[src/rtl/down_counter_pkg.sv]
// down_counter_pkg: state encoding and key indices shared by the down-counter timer.
package down_counter_pkg;
    typedef enum logic [1:0] {IDLE = 2'd0, RUN = 2'd1, PAUSE = 2'd2, DONE = 2'd3} state_t;
    localparam int KEY_LOAD = 1;
    localparam int KEY_START = 2;
    localparam int KEY_STEP = 3;
endpackage

[src/rtl/down_counter_timer_key_press_detect.sv]
// key_press_detect: 2-flop synchronizer, optional debounce filter, one-cycle falling-edge press pulse.
// Debounce filter is built only when DOWN_COUNTER_TIMER_DEBOUNCE_EN is defined.
module key_press_detect #(
    parameter int DEBOUNCE_CYCLES = 1000000
) (
    input  logic i_clk,
    input  logic i_rst_n,
    input  logic i_key,
    output logic o_press
);
    logic [1:0] r_sync;
    logic [1:0] r_fill;
    logic       r_prev;
    logic       r_armed;
    logic       w_level;
    // A key held low through reset release stays disarmed until a real released level is seen.
    always_ff @(posedge i_clk) begin
        if (!i_rst_n) begin
            r_sync  <= 2'b11;
            r_fill  <= 2'b00;
            r_prev  <= 1'b1;
            r_armed <= 1'b0;
        end else begin
            r_sync  <= {r_sync[0], i_key};
            r_fill  <= {r_fill[0], 1'b1};
            r_prev  <= w_level;
            r_armed <= r_armed | (r_fill[1] & r_sync[1]);
        end
    end
`ifdef DOWN_COUNTER_TIMER_DEBOUNCE_EN
    localparam int CW = $clog2(DEBOUNCE_CYCLES + 1);
    logic [CW-1:0] r_cnt;
    logic          r_filt;
    always_ff @(posedge i_clk) begin
        if (!i_rst_n) begin
            r_cnt  <= '0;
            r_filt <= 1'b1;
        end else if (r_sync[1] == r_filt) begin
            r_cnt <= '0;
        end else if (r_cnt == CW'(DEBOUNCE_CYCLES - 1)) begin
            r_filt <= r_sync[1];
            r_cnt  <= '0;
        end else begin
            r_cnt <= r_cnt + 1'b1;
        end
    end
    assign w_level = r_filt;
`else
    assign w_level = r_sync[1];
`endif
    assign o_press = r_armed & r_prev & ~w_level;
    if (DEBOUNCE_CYCLES < 1) begin : g_bad_cfg
        $error("DEBOUNCE_CYCLES must be at least 1");
    end
endmodule

[src/rtl/down_counter_timer.sv]
// down_counter_timer: 4-bit loadable down-counter with start/pause, single step and done flag.
// Define DOWN_COUNTER_TIMER_DEBOUNCE_EN to debounce KEY[3:1].
module down_counter_timer
    import down_counter_pkg::*;
#(
    parameter int TICK_DIV        = 50000000,
    parameter int DEBOUNCE_CYCLES = 1000000
) (
    input  logic       CLOCK_50,
    input  logic [3:0] KEY,
    input  logic [3:0] SW,
    output logic [3:0] LEDG,
    output logic [1:0] LEDR
);
    localparam int PW = (TICK_DIV > 1) ? $clog2(TICK_DIV) : 1;
    logic [3:1]    w_press;
    logic          w_load, w_start, w_step, w_wrap;
    logic [3:0]    w_dec;
    state_t        r_state;
    logic [3:0]    r_count;
    logic [PW-1:0] r_presc;
    for (genvar i = 1; i < 4; i++) begin : g_key
        key_press_detect #(.DEBOUNCE_CYCLES(DEBOUNCE_CYCLES)) u_key (
            .i_clk   (CLOCK_50),
            .i_rst_n (KEY[0]),
            .i_key   (KEY[i]),
            .o_press (w_press[i])
        );
    end
    assign w_load  = w_press[KEY_LOAD];
    assign w_start = w_press[KEY_START];
    assign w_step  = w_press[KEY_STEP];
    assign w_wrap  = r_presc == PW'(TICK_DIV - 1);
    assign w_dec   = r_count - 4'd1;
    // Pause leaves the prescaler untouched so a resume finishes the partial tick.
    always_ff @(posedge CLOCK_50) begin
        if (!KEY[0]) begin
            r_state <= IDLE;
            r_count <= 4'd0;
            r_presc <= '0;
        end else if (w_load) begin
            r_count <= SW;
            r_presc <= '0;
            r_state <= (SW == 4'd0) ? DONE : IDLE;
        end else begin
            case (r_state)
                IDLE, PAUSE: begin
                    if (w_start && (r_state == PAUSE || r_count != 4'd0)) begin
                        r_state <= RUN;
                    end else if (w_step && r_count != 4'd0) begin
                        r_count <= w_dec;
                        if (w_dec == 4'd0) r_state <= DONE;
                    end
                end
                RUN: begin
                    if (w_start) begin
                        r_state <= PAUSE;
                    end else if (w_wrap) begin
                        r_presc <= '0;
                        r_count <= w_dec;
                        if (w_dec == 4'd0) r_state <= DONE;
                    end else begin
                        r_presc <= r_presc + 1'b1;
                    end
                end
                default: ;
            endcase
        end
    end
    assign LEDG = r_count;
    assign LEDR = {r_state == DONE, r_state == RUN};
endmodule

[config.mk]
export PLATFORM = asap7
export DESIGN_NAME = down_counter_timer
export DESIGN_NICKNAME = d
export VERILOG_FILES = /design/src/rtl/down_counter_pkg.sv /design/src/rtl/down_counter_timer_key_press_detect.sv /design/src/rtl/down_counter_timer.sv
export SDC_FILE = /design/constraint.sdc
export NUM_CORES = 1
export LEC_CHECK = 0
export ABC_CLOCK_PERIOD_IN_PS = 400
export BUFFER_PORTS_ARGS = -buffer_cell BUFx2_ASAP7_75t_R
export CAP_MARGIN = 15
export CORE_AREA = 1 1 9.4 9.6
export CORNER = TC
export CTS_CLUSTER_DIAMETER = 40
export DETAILED_ROUTE_END_ITERATION = 12
export DIE_AREA = 0 0 10.4 10.6
export GPL_TIMING_DRIVEN = 1
export PLACE_DENSITY = 0.68
export SYNTH_ARGS = -nofsm -noshare
export SYNTH_HDL_FRONTEND = slang
export SYNTH_HIERARCHICAL = 1
export SYNTH_MINIMUM_KEEP_SIZE = 0
export SYNTH_SLANG_ARGS = --single-unit
export TNS_END_PERCENT = 20
[constraint.sdc]
# times in ps, capacitances in fF
create_clock -name CLOCK_50 -period 400 [get_ports CLOCK_50]
set_input_delay 40 -clock CLOCK_50 [delete_from_list [all_inputs] [get_ports CLOCK_50]]
set_output_delay 40 -clock CLOCK_50 [all_outputs]
set_load 1 [all_outputs]
==> impl_metrics.json, run 1 <==
{
  "post-synth-top-count-cell": "DFFHQNx1",
  "leakagePower_uw": 0.0338,
  "io_pins": 15,
  "wirelength_um": 504,
  "track_usage_pct": 5.82,
  "routed_via_density": 6.60,
  "cts_max_path_buffers": 2,
  "htreeDepth": 2,
  "drt-initial-drc-count": 63,
  "synthFlopType": "DFFHQNx1",
  "critical_path_arrival_ps": 414,
  "globalplace.congestion": 0.542,
  "min_delay_path_depth": 4,
  "num-nets-final": 280,
  "fin_skew_ps": 6.68,
  "max-slew-margin-rel_pct": 65.1,
  "clk_latency_ps": 59,
  "slew_violations": 0,
  "outcome": "completed",
  "dp_hpwl_um": 356,
  "slowest_stage": "DFFHQNx1",
  "synth-compound-area-share_pct": 12.8,
  "synthesis.area_um2": 33.7,
  "setup_viol": 0,
  "dieWidth_um": 10.4,
  "cts_buffers": 5,
  "hold_viol": 0,
  "max_stage_delay_ps": 78,
  "cp.required_ps": 451,
  "crit_type": "flop to flop",
  "fillers": 358,
  "clk_pin_slew_worst_paths_ps": 48,
  "setup_tns_ps": 0,
  "start_util_pct": 48.0,
  "path_cells": "OR5x1 -> OR5x1 -> OR4x1 -> OR4x1 -> XOR2x2 -> AND2x4",
  "drc": 0,
  "min_period_over_period_pct": 90.9,
  "num_antenna_cells": 0,
  "die_y_um": 10.6,
  "rsz0062_at_grt": "false",
  "rrSetupSlack_ps": 36,
  "synthToLayoutAreaGrowth_pct": 11.2,
  "max_freq_mhz": 2750,
  "routedWlPerCell_um": 1.51,
  "postCtsSetupBuffers": 0,
  "die_area_um2": 110,
  "worst_pin_slew_ps": 112,
  "grt_pass1_wl_um": 861,
  "place_inst": 323,
  "synth_fa_ha_area_share_pct": 0,
  "grt_pass1_vias": 2084,
  "crit_path_start_kind": "flop",
  "synth_warnings": 35,
  "r2r_end": "r_presc[22]",
  "root_buffer": "BUFx2",
  "crit_fanout": 8,
  "synth.largest_area_cell": "DFFHQNx1",
  "synth_common_cells": "DFFHQNx1, INVx1, AND3x1, NAND2x1, AND2x2",
  "hold_end": "g_key[1].u_key/r_sync[0]",
  "cts_resized": 0,
  "ff_latch_area_um2": 14.6,
  "min_path_type": "primary input to flop",
  "drive_above_1_share_pct": 26.5,
  "worst_r2r_path_depth": 6,
  "synth_area_per_cell_um2": 0.132,
  "synth_comb_area_leader": "simple AND/OR/NAND/NOR gates",
  "grt_start_max_net_pins": 28,
  "async_flop_share_pct": 0,
  "syn_inst": 254,
  "yosysTopAreaCellShare_pct": 43.3,
  "ant_nets": 0,
  "synth_xor_xnor_area_share_pct": 4.33,
  "synthSimpleGateAreaFrac_pct": 33.5,
  "post_layout_nonfiller_instances": 334,
  "crit_path_end_kind": "flop",
  "cts.sinks": 50,
  "multiInputGateArea_um2": 17.0,
  "io_buffers": 14,
  "fin_crit_ps": 364,
  "pwr_density_cell_nw_per_um2": 7670,
  "synth_cell_types": 28,
  "coreArea_um2": 70.1,
  "synth-seq-area-share_pct": 43.3,
  "drtPass1Iterations": 3,
  "timing.rr.start": "r_presc[2]",
  "ys_ff_latch": 50,
  "via_count": 2205,
  "grt-ovfl-total": 0,
  "ir_drop_mv": 2.04,
  "syn_nets": 263,
  "num_rows": 31,
  "min-delay-start": "KEY[1]",
  "max-cap-violations": 0,
  "cts_tree": "built",
  "synth.top_cells.by_area": "DFFHQNx1, AND3x1, NAND2x1"
}
stage by stage:
| step | power [uW] | setup WS [ps] | cell area, um2 | util [%] | hold slack (ps) |
|---|---|---|---|---|---|
| floorplan | 176 | 55.1 | 33.7 | - | 29.4 |
| global route | 294 | 27.9 | 37.4 | 53.4 | 3.57 |
| detailed placement | 180 | 39.1 | 35.9 | 51.2 | 46.3 |
| global placement | 180 | 44.8 | 35.9 | 51.2 | 45.7 |
| finish | 287 | 36.4 | 37.4 | 53.4 | 5.25 |
| CTS | 289 | 36.7 | 37.4 | 53.4 | 2.47 |
sequential cells by signal, summed over array words and instances, names as in the netlist:
register and flops:
LEDG 4, r_state 2, g_key.u_key/r_prev 3, g_key.u_key/r_fill 6
g_key.u_key/r_sync 6, g_key.u_key/r_armed 3, r_presc 26
final cells by class:
| class | count | share of cell area [%] |
|---|---|---|
| Clock buffer | 7 | 3.31 |
| Clock inverter | 1 | 0.195 |
| Tap cell | 62 | 4.83 |
| Multi-Input combinational cell | 167 | 45.5 |
| Sequential cell | 50 | 39.0 |
| Timing Repair Buffer | 20 | 4.01 |
| Inverter | 27 | 3.16 |
cells in the final DEF (no fill, tap or decap), drive strengths merged:
cell    netlist  routed
AND4          5       5
OR5           6       6
NAND3         4       4
AND3         24      24
BUF          10      27
DFFHQN       50      50
OA21          8       8
OA211         3       3
AO22          1       1
NOR2          7       7
AND2         17      17
OR4          14      14
INV          27      28
OR3          15      15
AO32          3       3
AO221         2       2
XNOR2         1       1
AO21          7       7
XOR2          8       8
AND5          1       1
OAI21        11      11
NAND2        21      21
OR2           5       5
AOI21         4       4
how the worst max path moves through the flow:
| stage | slack [ps] | cells past startpoint | end | from |
|---|---|---|---|---|
| floorplan | 55 | 7 | r_presc[22] | r_presc[2] |
| global placement | 45 | 6 | r_presc[22] | r_presc[2] |
| detailed placement | 39 | 6 | r_presc[22] | r_presc[2] |
| CTS | 37 | 6 | r_presc[22] | r_presc[2] |
| global route | 28 | 6 | r_presc[22] | r_presc[8] |
| finish | 36 | 6 | r_presc[22] | r_presc[2] |
worst max-delay path: cells and delay by family (launching register included):
family / cells / cell delay, ps
AND/OR/NAND/NOR: 5 / 241
flip-flops: 1 / 78
XOR/XNOR: 1 / 37
report_power, final:
part	internal (uW)	leakage (uW)	switching, uW	total, uW
Combinational	10.9	0.0210	11.0	21.9
Clock	63.3	0.00185	49.8	113
Sequential	150	0.0110	2.46	152
timing repair:
action	CTS	global route
endpoints found under the setup margin	0	0
hold buffers	3	0
hold endpoints to repair	3	0
per-layer routing:
metal	part of all wire [%]	vias to the layer above	global-route usage (%)	wire length (um)
M3	48	107	11.9	242
M6	0	0	0	0
M1	-	911	-	-
M5	3.6	0	2.19	18
M4	5.8	18	1.31	29
M7	0	-	0	0
M2	42	1169	12.9	214
cell families after synthesis:
family | after synthesis
flip-flops | 50
buffers and inverters | 37
AO/OA/AOI/OAI | 39
AND/OR/NAND/NOR | 119
XOR/XNOR | 9
(Power assumes the default switching activity.)
==> inputs of run 2 (changes only) <==
CORE_AREA = 1 1 9.2 9.4   (was 1 1 9.4 9.6)
DIE_AREA = 0 0 10.2 10.4   (was 0 0 10.4 10.6)
PLACE_DENSITY = 0.71   (was 0.68)
==> run 2 against run 1 <==
Combinational power is 2% higher. Critical path depth stayed put. Register-to-register slack worse by 3 ps. Via count is 2.7% lower. Cell count is 0.30% higher. Clock skew is 1.2 ps higher. Power is 13% lower. Utilization is 2.9 points higher. Highest routed layer unchanged.
==> impl_metrics.json, run 2 (synthesis results as in run 1) <==
{
  "num_antenna_cells": 0,
  "drive_above_1_share_pct": 27.3,
  "path_buf_inv": 0,
  "pwr_density_cell_nw_per_um2": 6680,
  "crit_family": "simple AND/OR/NAND/NOR gates",
  "crit_path_end_kind": "flop",
  "globalplace.congestion": 0.551,
  "start_util_pct": 51.0,
  "rsz0062_at_grt": "false",
  "grt-ovfl-total": 0,
  "max-slew-margin-rel_pct": 65.4,
  "wl_m4_um": 31,
  "die_y_um": 10.4,
  "grt_start_max_net_pins": 28,
  "m3_length_um": 222,
  "coreArea_um2": 66.0,
  "path_cells": "OR5x1 -> OR5x1 -> OR4x1 -> OR4x1 -> XOR2x2 -> AND2x4",
  "dp_hpwl_um": 338,
  "drt-initial-drc-count": 62,
  "drtPass1Iterations": 4,
  "num_rows": 30,
  "drc": 0,
  "timing.rr.start": "r_presc[3]",
  "final_cell_area_um2": 37.2,
  "dieWidth_um": 10.2,
  "num-nets-final": 283,
  "worst_pin_slew_ps": 111,
  "slew_violations": 0,
  "die_area_um2": 106,
  "post_layout_nonfiller_instances": 335,
  "io_buffers": 14,
  "min_period_over_period_pct": 91.6,
  "crit_fanout": 8,
  "hold_viol": 0,
  "slowest_stage": "DFFHQNx1",
  "multiInputGateArea_um2": 17.0,
  "clk_pin_slew_worst_paths_ps": 54,
  "min-delay-start": "KEY[0]",
  "crit_path_start_kind": "flop",
  "fillers": 351,
  "setup_tns_ps": 0,
  "cts_buffers": 5,
  "rrSetupSlack_ps": 34,
  "ir_drop_mv": 1.95,
  "outcome": "completed",
  "ff_latch_area_um2": 14.6,
  "routed_via_density": 6.41,
  "grt_pass1_wl_um": 833,
  "clk_latency_ps": 61,
  "max_stage_delay_ps": 76,
  "regMostFlops": "r_presc",
  "synthToLayoutAreaGrowth_pct": 10.6,
  "final_common_cell": "DFFHQNx1",
  "worst_r2r_path_depth": 6,
  "fin_crit_ps": 366,
  "max-cap-violations": 0,
  "cts_tree": "built",
  "hold_end": "g_key[3].u_key/r_fill[0]",
  "htreeDepth": 2,
  "setup_viol": 0,
  "fin_hold_ws_ps": 6.68,
  "max_freq_mhz": 2730,
  "via_count": 2146,
  "top_regs": "r_presc: 26 flops, g_key.u_key/r_fill: 6 flops, g_key.u_key/r_sync: 6 flops",
  "critical_path_arrival_ps": 415,
  "min_delay_path_depth": 1,
  "cts_max_path_buffers": 2,
  "ant_nets": 0,
  "r2r_end": "r_presc[22]",
  "min_path_type": "primary input to flop",
  "cp.required_ps": 449,
  "io_pins": 15,
  "fin_skew_ps": 7.87,
  "place_inst": 321,
  "wl_m2_um": 212,
  "grt_pass1_vias": 2012,
  "root_buffer": "BUFx2",
  "cts.sinks": 50,
  "total_power_uw": 249,
  "placed_area_um2": 35.8,
  "wirelength_um": 481,
  "track_usage_pct": 5.98,
  "largest_reg_flops": 26,
  "crit_type": "flop to flop",
  "routedWlPerCell_um": 1.44,
  "leakagePower_uw": 0.0330,
  "layout_common_cells": "DFFHQNx1, INVx1, BUFx2"
}
run 2: changes by cell type in the layout (fill, tap and decap cells not counted):
cell	previous run	this run
INVx5	0	1
INVx6	0	1
BUFx24	2	0
BUFx2	22	25
CKINVDCx6p67	0	1
INVx3	1	0
run 2: final cells by class:
type                    instances  share of cell area (%)
repair buffers                 23                    4.62
multi-input cells             167                    45.8
clock buffers                   5                   0.980
clock inverters                 3                    1.53
flip-flops and latches         50                    39.2
inverters                      27                    3.17
well taps                      60                    4.70
run 2: per-stage QoR:
stage,setup WS (ps),util (%)
6_report,33.7,56.3
3_5_place_dp,41.5,54.3
4_1_cts,36.6,56.1
2_1_floorplan,55.1,-
5_1_grt,26.2,56.3
3_3_place_gp,44.9,54.3
run 2: metal layers:
metal	up-vias	part of all wire [%]	global-route usage, %
M1	917	-	-
M2	1136	44	14.6
M3	74	46	10.9
M4	19	6.4	1.93
M5	0	3.1	1.92
M6	0	0	0
M7	-	0	0
run 2: how the worst max path moves through the flow:
stage,endpoint,start,cells after the start
2_1_floorplan,r_presc[22],r_presc[2],7
3_3_place_gp,r_presc[22],r_presc[2],6
3_5_place_dp,r_presc[22],r_presc[2],6
4_1_cts,r_presc[22],r_presc[3],6
5_1_grt,r_presc[22],r_presc[3],6
6_report,r_presc[22],r_presc[3],6
run 2: repair_timing:
action	4_1_cts	5_1_grt
resized for setup	0	0
hold buffers	4	2
endpoints found under the hold margin	3	2
setup buffers	0	0
run 2: where the power goes:
| group | leakage (uW) | total (uW) | switching, uW | internal, uW |
|---|---|---|---|---|
| sequential | 0.0110 | 152 | 2.47 | 150 |
| combinational | 0.0212 | 22.4 | 11.1 | 11.3 |
| clock | 0.000799 | 73.9 | 54.9 | 19.0 |
